File: src/rtl/venus_soc_pkg.sv
`default_nettype none
// ============================================================================
//  Module      : venus_soc_pkg
//  Description : Shared types for the venus_soc memory subsystem: the
//                axi2mem request/response link and the SRAM model states.
//  Revision    : 1.0 - initial release
// ============================================================================
package venus_soc_pkg;

    localparam int AXI2MEM_DATA_WIDTH = 32;
    localparam int AXI2MEM_ADDR_WIDTH = 16;
    localparam int AXI2MEM_STRB_WIDTH = AXI2MEM_DATA_WIDTH / 8;

    // Deepest read pipeline the SRAM model supports.
    localparam int MEM_MAX_RD_LAT = 4;

    typedef struct packed {
        logic                          mem_wr_en;
        logic [AXI2MEM_STRB_WIDTH-1:0] mem_wstrb;
        logic [AXI2MEM_ADDR_WIDTH-1:0] mem_waddr;
        logic [AXI2MEM_DATA_WIDTH-1:0] mem_wdata;
        logic                          mem_rd_en;
        logic [AXI2MEM_ADDR_WIDTH-1:0] mem_raddr;
    } axi2mem_req_t;

    typedef struct packed {
        logic [AXI2MEM_DATA_WIDTH-1:0] mem_rdata;
    } axi2mem_resp_t;

    typedef enum logic [0:0] {
        MEM_CLEAR = 1'b0,
        MEM_READY = 1'b1
    } mem_state_e;

endpackage : venus_soc_pkg
`default_nettype wire

File: src/rtl/axi_mem_rd_pipe.sv
`default_nettype none
// ============================================================================
//  Module      : axi_mem_rd_pipe
//  Description : Fixed-latency read return pipe. A {valid,data} shift register
//                whose last data stage only loads on a valid entry, so it also
//                acts as the hold register for the returned read data.
//  Revision    : 1.0 - initial release
// ============================================================================
module axi_mem_rd_pipe
    import venus_soc_pkg::*;
#(
    parameter int DATA_WIDTH = 32,
    parameter int LATENCY    = 1
) (
    input  logic                  clk,
    input  logic                  rst,
    input  logic                  i_valid,
    input  logic [DATA_WIDTH-1:0] i_data,
    output logic                  o_valid,
    output logic [DATA_WIDTH-1:0] o_data
);

    // Out-of-range latencies are clamped into the supported 1..MEM_MAX_RD_LAT window.
    localparam int c_LAT = (LATENCY > MEM_MAX_RD_LAT) ? MEM_MAX_RD_LAT :
                           ((LATENCY < 1) ? 1 : LATENCY);

    logic [c_LAT-1:0]                 r_vld;
    logic [c_LAT-1:0][DATA_WIDTH-1:0] r_dat;

    // Shift valid every cycle; move data only with a valid entry so the tail holds.
    always_ff @(posedge clk) begin
        if (rst) begin
            r_vld <= '0;
            r_dat <= '0;
        end else begin
            r_vld[0] <= i_valid;
            if (i_valid) begin
                r_dat[0] <= i_data;
            end
            for (int i = 1; i < c_LAT; i++) begin
                r_vld[i] <= r_vld[i-1];
                if (r_vld[i-1]) begin
                    r_dat[i] <= r_dat[i-1];
                end
            end
        end
    end

    assign o_valid = r_vld[c_LAT-1];
    assign o_data  = r_dat[c_LAT-1];

endmodule : axi_mem_rd_pipe
`default_nettype wire

File: config.mk
export PLATFORM = asap7
export DESIGN_NAME = axi_mem_rd_pipe
export DESIGN_NICKNAME = d
export VERILOG_FILES = /design/src/rtl/venus_soc_pkg.sv /design/src/rtl/axi_mem_rd_pipe.sv
export SDC_FILE = /design/constraint.sdc
export NUM_CORES = 1
export LEC_CHECK = 0
export ABC_AREA = 1
export BUFFER_PORTS_ARGS = -buffer_cell BUFx2_ASAP7_75t_R
export CORE_ASPECT_RATIO = 0.6
export CORE_UTILIZATION = 40
export CORNER = BC
export DETAILED_ROUTE_END_ITERATION = 10
export PLACE_DENSITY = 0.66
export SLEW_MARGIN = 40
export SYNTH_ARGS = -nofsm -noshare
export SYNTH_HDL_FRONTEND = slang
export SYNTH_SLANG_ARGS = --single-unit
export TNS_END_PERCENT = 50
File: constraint.sdc
# times in ps, capacitances in fF
create_clock -name clk -period 159 [get_ports clk]
set_clock_uncertainty 10 [all_clocks]
set_input_delay 31.8 -clock clk [delete_from_list [all_inputs] [get_ports clk]]
set_output_delay 31.8 -clock clk [all_outputs]
set_load 1 [all_outputs]
## Yosys cells after proc, flatten, opt, wreduce, memory -nomap -nowiden

Cells that the tools add are included.

- Register bits: 33
- Input port bits: 35
- Output and inout port bits: 33
- Logic and storage cells: 2

## Longest topological paths before layout

Gate-level depths: netlist (run 1).

- Depth in word-level cells: 0
- Mapped depth: 5
- Depth with buffers taken out: 3

## Worst setup path after synthesis (run 1)

Ideal clock, no wire load.

- Path type: input -> register
- From: input i_valid
- To: register r_dat, in the netlist o_data[10]
- Library setup time: 15.4 ps
- Data arrival time: 87.9 ps
- Required time: 133.6 ps
- Slack: 45.8 ps
- Stages on the path: 5
- Buffers on the path: 2
- Cells stage by stage: BUFx12f INVx11 BUFx12f NOR2x2 NOR2x2

RTL lines:

| item | line | source |
|---|---|---|
| start, declared | axi_mem_rd_pipe.sv:17 | `input logic i_valid,` |
| end signal, assigned by index | axi_mem_rd_pipe.sv:43 | `r_dat[i] <= r_dat[i-1];` |
| end, declared | axi_mem_rd_pipe.sv:28 | `logic [c_LAT-1:0][DATA_WIDTH-1:0] r_dat;` |

## Worst setup path after layout (run 1)

- From: register r_dat, in the netlist o_data[11]
- To: output o_data[11]

RTL lines:

| item | line | source |
|---|---|---|
| end, declared | axi_mem_rd_pipe.sv:20 | `output logic [DATA_WIDTH-1:0] o_data` |

No word-level cell between the ends.

==> results of run 1 <==
registers in the layout, indices dropped and copies added, names as in the netlist:
name and cells:
o_valid 1, o_data 32
through the flow:
step                      setup WS, ps  total power, mW
after floorplan                   45.8            0.484
after global placement            21.0            0.532
after detailed placement          20.0            0.533
after CTS                         15.3            0.708
after global routing              10.9            0.727
final                             16.9            0.701
worst max-delay path by stage:
| stage | start | endpoint | slack, ps | depth (start not counted) |
|---|---|---|---|---|
| 2_1_floorplan | i_valid | o_data[10] | 46 | 5 |
| 3_3_place_gp | i_valid | o_data[14] | 21 | 4 |
| 3_5_place_dp | i_valid | o_data[15] | 20 | 4 |
| 4_1_cts | o_data[22] | o_data[22] | 15 | 2 |
| 5_1_grt | o_data[22] | o_data[22] | 11 | 2 |
| 6_report | o_data[11] | o_data[11] | 17 | 2 |
power by group:
part	leakage, nW	internal (mW)	total, mW	switching, mW
clock	0.348	0.0663	0.165	0.0984
sequential	5.28	0.332	0.338	0.00563
combinational	13.5	0.0875	0.199	0.111
kinds of logic after synthesis:
logic type / synth area share
compound gates: 0.143
simple gates: 0.349
buf+inv: 0.141
flops: 0.367
final cells by class:
cell class / instances / area (sq um) / area share
timing repair buffer: 107 / 8.14 / 0.238
inverter: 35 / 1.72 / 0.0503
tap: 44 / 1.28 / 0.0375
multi-input combinational: 97 / 12.9 / 0.376
clock buffer: 8 / 0.583 / 0.0171
sequential: 33 / 9.62 / 0.281
Yosys cell counts (all sizes together):
cell type	instances	area share
OAI21	32	0.14
INV	35	0.066
DFFHQN	33	0.37
BUF	10	0.076
NOR2	65	0.35
routing by layer:
| layer | vias up | GRT usage |
|---|---|---|
| M1 | 719 | - |
| M2 | 772 | 0.126 |
| M3 | 83 | 0.0857 |
| M4 | 42 | 0.0349 |
| M5 | 0 | 0.0305 |
| M6 | 0 | 0 |
| M7 | - | 0 |
worst max-delay path: stages (launching register included):
cell and delay (ps):
DFFHQNx1 38, INVx1 11, BUFx2 16
what timing repair did:
| action | in CTS | in global routing |
|---|---|---|
| gates resized for setup | 0 | 0 |
| setup buffers | 0 | 0 |
| setup endpoints to repair | 0 | 0 |
| endpoints found under the hold margin | 33 | 0 |
| hold buffers | 33 | 0 |
==> results.cfg, run 1 <==
[logic_synthesis]
syn-cell-area_sq_um = 26.2
syn-mean-instance-area_sq_um = 0.150
seq_area_frac_synth = 0.367
ys_warn_count = 1
netlist-cell-type-count = 10
synthCells = 175
synth_seq_cells = 33
synth.net_count = 210

[setup_path]
reg2regPathDepth = 3
timing.reg2reg.setup_slack_ps = 76
sort_of_element_at_the_start_of_the_critical_path = flop
critPathRequiredTime_ps = 117
worst_setup_path_end_kind = primary output
rr_endpoint = o_data[11]
path_class = flop to primary output
critical_path.reg2reg.startpoint = o_data[11]
timing.critical_path.arrival_ps = 100
timing.critical_path.fanout_max = 2

[sta]
finalSetupViolations = 0
clock.fmax_mhz = 7040
max_slew.worst_pin.slew_ps = 66.7
share_of_the_cycle_needed_by_the_critical_path_after_routing = 0.893
final.hold.worst_slack_ps = 7.16
finalSetupTns_ps = 0
relative_slew_slack = 0.792
hold_violations = 0
min_period_ps = 142
rsz_0062_raised_after_global_routing = no
drv_slew = 0

[routing]
highest_layer = M5
routed_wl_um = 410
detail_route.wirelength.m2_um = 168
drt_drc_violations_left = 0
route.antenna.remaining_nets = 0
routedWlPerCell_um = 1.27
viasPerCell = 4.99
route.vias.total = 1616
detailed_routing_iterations_pass_1 = 2
wl_m3_um = 159
detailedRoute.firstIterationViolations = 19
m4_length_um = 45

[layout]
final_cells = 324
final_design_area_no_fill_sq_um = 34.2
nNetsFinal = 314
post_route_cells_drive_above_1_share = 0.629
final_core_util = 0.555
layout_common_cells = 108 x BUFx2, 59 x NOR2x2, 33 x INVx1, 33 x DFFHQNx1, 32 x OAI21x1
layout_commonest_cell = BUFx2
syn2layout_area_growth_pct = 30.6
diodes = 0
nFillCells = 328

[placement]
gp_routability_congestion = 0.492
io_buffers = 67
hpwlAfterDp_um = 334
numPlacedInstances = 283
postPlaceCellArea_sq_um = 31.2

[floorplanning]
fp.dieH_um = 8.27
initial_utilization = 0.425
core.rowCount = 22
fp.dieArea_sq_um = 103
io_pins = 68
die_width_um = 12.4
core_region_area_sq_um = 61.6

[pwr]
cellPowerDensity_nw_per_um2 = 20500
vdd.ir_drop.worst_v = 0.00774
leakage_nw = 19.1

[worst_hold_path]
min_path_cells = 3
worstHoldStart = rst
hold_path.class = input pin to flop
timing.hold.worst_endpoint = o_valid

[flow_run]
max_cap_violations = 0

[clocking]
cts_inserted_buffers = 5
cts_tree = done
ctsRootBufferMaster = BUFx2
clk_pin_slew_worst_setup_hold_paths_ps = 22
htree_levels = 2
clk-insertion-delay-late_ps = 36
clkSinkCount = 33
ctsLongestPathBuffers = 2

[grt]
grt_pass1_vias = 1692
globalRoute.totalOverflow = 0
grt_start_max_net_pins = 34
global_route_wire_length_before_repair_um = 714
track_usage = 0.0554

[outcome]
run_status = finished, final reports clean
Power figures use the tool's default switching activity.
==> inputs of run 2 (changes only) <==
- PLACE_DENSITY: 0.66 -> not set
- PLACE_DENSITY_LB_ADDON: not set -> 0.12
==> run 2 against run 1 <==
  * Cell count is 0.93% lower
  * Critical path depth unchanged
  * Maximum frequency shrank 1.5%
  * Utilization is 0.33 points lower
  * Sequential power about the same
  * Global-route usage increased by 0.18 points
  * Wire length grew 6.3%
  * First-iteration DRC count up 53%
==> results.cfg, run 2 (synthesis gave the netlist of run 1 again) <==
[placement]
dp_slack_ps = 17.4
gp_routability_congestion = 0.475
postPlaceCellArea_sq_um = 31.0
hpwlAfterDp_um = 335
io_buffers = 67

[layout]
layout_common_cells = 106 x BUFx2, 59 x NOR2x2, 33 x INVx1, 33 x DFFHQNx1, 32 x OAI21x1
post_route_cells_drive_above_1_share = 0.625
layout_commonest_cell = BUFx2
nNetsFinal = 312
final_design_area_no_fill_sq_um = 34.0
largest_register_ffs = 32
final_core_util = 0.552
diodes = 0
syn2layout_area_growth_pct = 29.8
nFillCells = 319

[setup_path]
timing.critical_path.max_delay_family = flip-flops
cp.depth = 2
critPathRequiredTime_ps = 117
path_class = flop to primary output
critical_path.reg2reg.startpoint = o_data[24]
timing.critical_path.fanout_max = 2
rr_endpoint = o_data[24]
critical-path-slowest-cell = DFFHQNx1
sort_of_element_at_the_start_of_the_critical_path = flop
slowest_delay_ps = 39
reg2regPathDepth = 3
critical_path_cell_sequence = INVx1 -> BUFx2
timing.reg2reg.setup_slack_ps = 75
worst_setup_path_end_kind = primary output
timing.critical_path.arrival_ps = 102
timing.critical_path.buf_inv = 2
worstSetupEndpoint = o_data[24]
worstSetupStartpoint = o_data[24]

[clocking]
clkSinkCount = 33
clk-insertion-delay-late_ps = 36
htree_levels = 2
ctsResizeCount = 0
cts_inserted_buffers = 5
ctsRootBufferMaster = BUFx2
ctsLongestPathBuffers = 2
clk_pin_slew_worst_setup_hold_paths_ps = 22
cts_tree = done

[pwr]
vdd.ir_drop.worst_v = 0.00745
cellPowerDensity_nw_per_um2 = 20600
leakage_nw = 19.0

[floorplanning]
die_width_um = 12.4
core.rowCount = 22
fp.dieH_um = 8.27
core_region_area_sq_um = 61.6
initial_utilization = 0.425
fp.dieArea_sq_um = 103
io_pins = 68

[sta]
finalSetupViolations = 0
drv_slew = 0
clock.fmax_mhz = 6940
relative_slew_slack = 0.748
min_period_ps = 144
max_slew.worst_pin.slew_ps = 80.5
hold_violations = 0
share_of_the_cycle_needed_by_the_critical_path_after_routing = 0.907
final.hold.worst_slack_ps = 6.88
rsz_0062_raised_after_global_routing = no
final_critical_path_setup_slack_ps = 14.8
finalSetupTns_ps = 0

[routing]
route.vias.total = 1665
route.antenna.remaining_nets = 0
detailedRoute.firstIterationViolations = 29
routed_wl_um = 436
viasPerCell = 5.19
detailed_routing_iterations_pass_1 = 2
routedWlPerCell_um = 1.36
drt_drc_violations_left = 0

[grt]
global_route_wire_length_before_repair_um = 737
track_usage = 0.0572
globalRoute.totalOverflow = 0
grt_start_max_net_pins = 34
grt_pass1_vias = 1710

[worst_hold_path]
hold_path.class = input pin to flop

[flow_run]
max_cap_violations = 0

[outcome]
run_status = finished, final reports clean
[run 2: cell types whose count changed in the layout (fill, tap and decap cells not counted), sizes merged]
| cell | delta |
|---|---|
| BUF | -3 |
[run 2: metal layers]
metal,wire (um),GRT usage
M5,41,0.0367
M3,173,0.0925
M7,0,0
M4,50,0.0329
M2,171,0.123
M6,0,0
[run 2: how the worst min path moves through the flow]
stage	end	slack, ps	depth (start not counted)	start
after CTS	o_valid	5	3	rst
final	o_valid	7	3	rst
after global routing	o_valid	4	3	rst
after floorplan	o_valid	17	1	rst
after global placement	o_data[0]	36	3	o_data[0]
after detailed placement	o_data[29]	36	3	o_data[29]
[run 2: final cells by class]
type | count | area [sq um] | area share
clock buffers | 7 | 0.554 | 0.0163
flip-flops and latches | 33 | 9.62 | 0.283
repair buffers | 105 | 7.96 | 0.234
multi-input cells | 97 | 12.9 | 0.378
well taps | 44 | 1.28 | 0.0377
inverters | 35 | 1.72 | 0.0506
[run 2: power by group]
| group | total [mW] | internal [mW] | switching, mW | leakage (nW) |
|---|---|---|---|---|
| combinational | 0.198 | 0.0866 | 0.111 | 13.4 |
| clock | 0.165 | 0.0655 | 0.0997 | 0.348 |
| sequential | 0.338 | 0.332 | 0.00581 | 5.28 |
| total | 0.701 | 0.484 | 0.217 | 19.0 |
[run 2: stage by stage]
step,std cells,total power [mW]
after floorplan,175,0.484
after global placement,281,0.531
after detailed placement,281,0.532
after CTS,321,0.708
after global routing,321,0.724
final,321,0.701
[run 2: worst register-to-register path: stages, from the launching register on]
cell      delay [ps]
DFFHQNx1          37
INVx1             12
OAI21x1           12
NOR2x2             8
[run 2: timing repair]
action	CTS	global route
endpoints found under the hold margin	33	0
hold buffers	33	0
setup endpoints to repair	0	0
setup buffers	0	0
==> inputs of run 3 (changes only) <==
- ABC_AREA: 1 -> not set
- CAP_MARGIN: not set -> 20
- clock period: 159 -> 140 ps (I/O delays scaled with it)
==> run 3 against run 2 <==
  * Sequential share of layout area rose by 3.8 points
  * Non-clock buffer count shrank 8
  * First-iteration DRC count fell by 45%
  * Sequential power is 14% higher
  * Clock-buffer cell count unchanged
  * Wire length is 12% lower
  * Critical endpoint is now o_data[25]
==> results.cfg, run 3 <==
[layout]
final_cells = 309
syn2layout_area_growth_pct = 41.1
post_route_cells_drive_above_1_share = 0.632
diodes = 0
final_design_area_no_fill_sq_um = 29.9
final_core_util = 0.594
nNetsFinal = 303
layout_commonest_cell = BUFx3
largest_register_ffs = 32
layout_common_cells = 60 x BUFx3, 41 x BUFx2, 34 x INVx1
nFillCells = 313

[placement]
io_buffers = 67
numPlacedInstances = 279
gp_routability_congestion = 0.493
postPlaceCellArea_sq_um = 26.9
hpwlAfterDp_um = 281

[sta]
rsz_0062_raised_after_global_routing = yes
share_of_the_cycle_needed_by_the_critical_path_after_routing = 0.998
clock.fmax_mhz = 7150
max_slew.worst_pin.slew_ps = 36.7
min_period_ps = 140
hold_violations = 0
final.hold.worst_slack_ps = 5.11
relative_slew_slack = 0.885
finalSetupViolations = 0
drv_slew = 0

[routing]
routed_wl_um = 384
route.antenna.remaining_nets = 0
detailedRoute.firstIterationViolations = 16
detailed_routing_iterations_pass_1 = 2
m4_length_um = 39
drt_drc_violations_left = 0
routedWlPerCell_um = 1.24
viasPerCell = 4.95
wl_m3_um = 145
route.vias.total = 1531
highest_layer = M5
detail_route.wirelength.m2_um = 161

[logic_synthesis]
synthDominantCellAreaShare = 0.453
simple_gate_share_of_the_synthesized_area = 0.268
asyncSetResetFlopFracSynth = 0
syn-cell-area_sq_um = 21.2
ys_warn_count = 1
netlist-cell-type-count = 7
ys_top_cells_by_count = 34 x INVx1, 33 x AND2x2, 33 x DFFHQNx1
synth_fa_ha_area_frac = 0
synth-compound-area-share = 0.154
synth_top_flop_cell = DFFHQNx1
yosys.area_share.xor_xnor = 0
cells_taking_the_most_area_after_synthesis = DFFHQNx1 45%, OA21x2 15%, AND2x2 14%
synth.net_count = 209
main_combinational_cell_family_by_area_after_synthesis = simple AND/OR/NAND/NOR gates
synthCells = 174
synth_top_cell_by_area = DFFHQNx1
synth_seq_cells = 33
syn-mean-instance-area_sq_um = 0.122
seq_area_frac_synth = 0.453
most_frequent_cell_after_synthesis = INVx1

[clocking]
clk-insertion-delay-late_ps = 37
cts_inserted_buffers = 5
ctsLongestPathBuffers = 2
cts_tree = done
ctsRootBufferMaster = BUFx2
htree_levels = 2
clk_pin_slew_worst_setup_hold_paths_ps = 23
clkSinkCount = 33

[setup_path]
path_class = flop to primary output
timing.critical_path.buf_inv = 2
critPathRequiredTime_ps = 102
critical_path_cell_sequence = INVx1 -> BUFx3
timing.critical_path.fanout_max = 2
sort_of_element_at_the_start_of_the_critical_path = flop
slowest_delay_ps = 43
timing.critical_path.max_delay_family = flip-flops
critical-path-slowest-cell = DFFHQNx1
worst_setup_path_end_kind = primary output
timing.critical_path.arrival_ps = 102

[worst_hold_path]
hold_path.class = input pin to flop

[flow_run]
max_cap_violations = 0

[floorplanning]
core.rowCount = 20
fp.dieArea_sq_um = 87.1
fp.dieH_um = 7.64
core_region_area_sq_um = 50.4
initial_utilization = 0.421
io_pins = 68
die_width_um = 11.4

[outcome]
run_status = finished, final reports clean

[grt]
globalRoute.totalOverflow = 0
global_route_wire_length_before_repair_um = 644
grt_pass1_vias = 1574
track_usage = 0.0568
grt_start_max_net_pins = 20

[pwr]
cellPowerDensity_nw_per_um2 = 24800
p_total_mw = 0.744
vdd.ir_drop.worst_v = 0.00774
leakage_nw = 20.3
run 3: changes by cell type after synthesis, sizes merged:
cell,delta
AND2,+33
NOR2,-33
OA21,+32
OAI21,-32
INV,-1
run 3: area by class of cell:
class	count	area, sq um	area share
inverters	34	1.49	0.0497
clock buffers	7	0.554	0.0185
clock inverters	1	0.0729	0.00243
multi-input cells	97	8.95	0.299
flip-flops and latches	33	9.62	0.321
well taps	40	1.17	0.0389
repair buffers	97	8.09	0.270
run 3: what timing repair did:
action                                  CTS  global route
setup buffers                            11            11
resized for setup                        24             8
hold buffers                              0             0
endpoints found under the hold margin     0             0
endpoints found under the setup margin   32            32
run 3: cell families after synthesis:
family,count (synthesis)
buffers and inverters,44
AOI/OAI and AO/OA,32
and+or+nand+nor,65
DFF,33
run 3: path summary, 6_finish.rpt:
check	start	endpoint	slack, ps	depth (start not counted)
worst max register to register	o_data[12]	o_data[12]	45	3
worst max-delay path	o_data[25]	o_data[25]	0.2	2
worst min-delay path	i_data[6]	o_data[6]	5	3
worst min register to register	o_data[5]	o_data[5]	39	2
run 3: worst reg2reg max path, delay by kind of cell, from the launching register on:
family / cells / stage delay, ps
DFF: 1 / 42
buffers and inverters: 1 / 17
AOI/OAI and AO/OA: 1 / 15
and+or+nand+nor: 1 / 7
run 3: stage by stage:
stage	setup TNS, ps	setup slack, ps
3_3_place_gp	0	12.5
2_1_floorplan	0	29.9
5_1_grt	-97.1	-5.89
6_report	0	0.217
3_5_place_dp	0	11.0
4_1_cts	-10.8	-1.93
run 3: where the power goes:
part	leakage (nW)	switching, mW	internal (mW)
sequential	5.34	0.0119	0.373
combinational	14.5	0.0573	0.101
clock	0.397	0.122	0.0781
total	20.3	0.192	0.552
run 3: routing by layer:
layer  up-vias  track usage
M2         706        0.121
M3          89       0.0945
M6           0            0
M1         697            -
M5           0       0.0349
M7           -            0
M4          39       0.0332
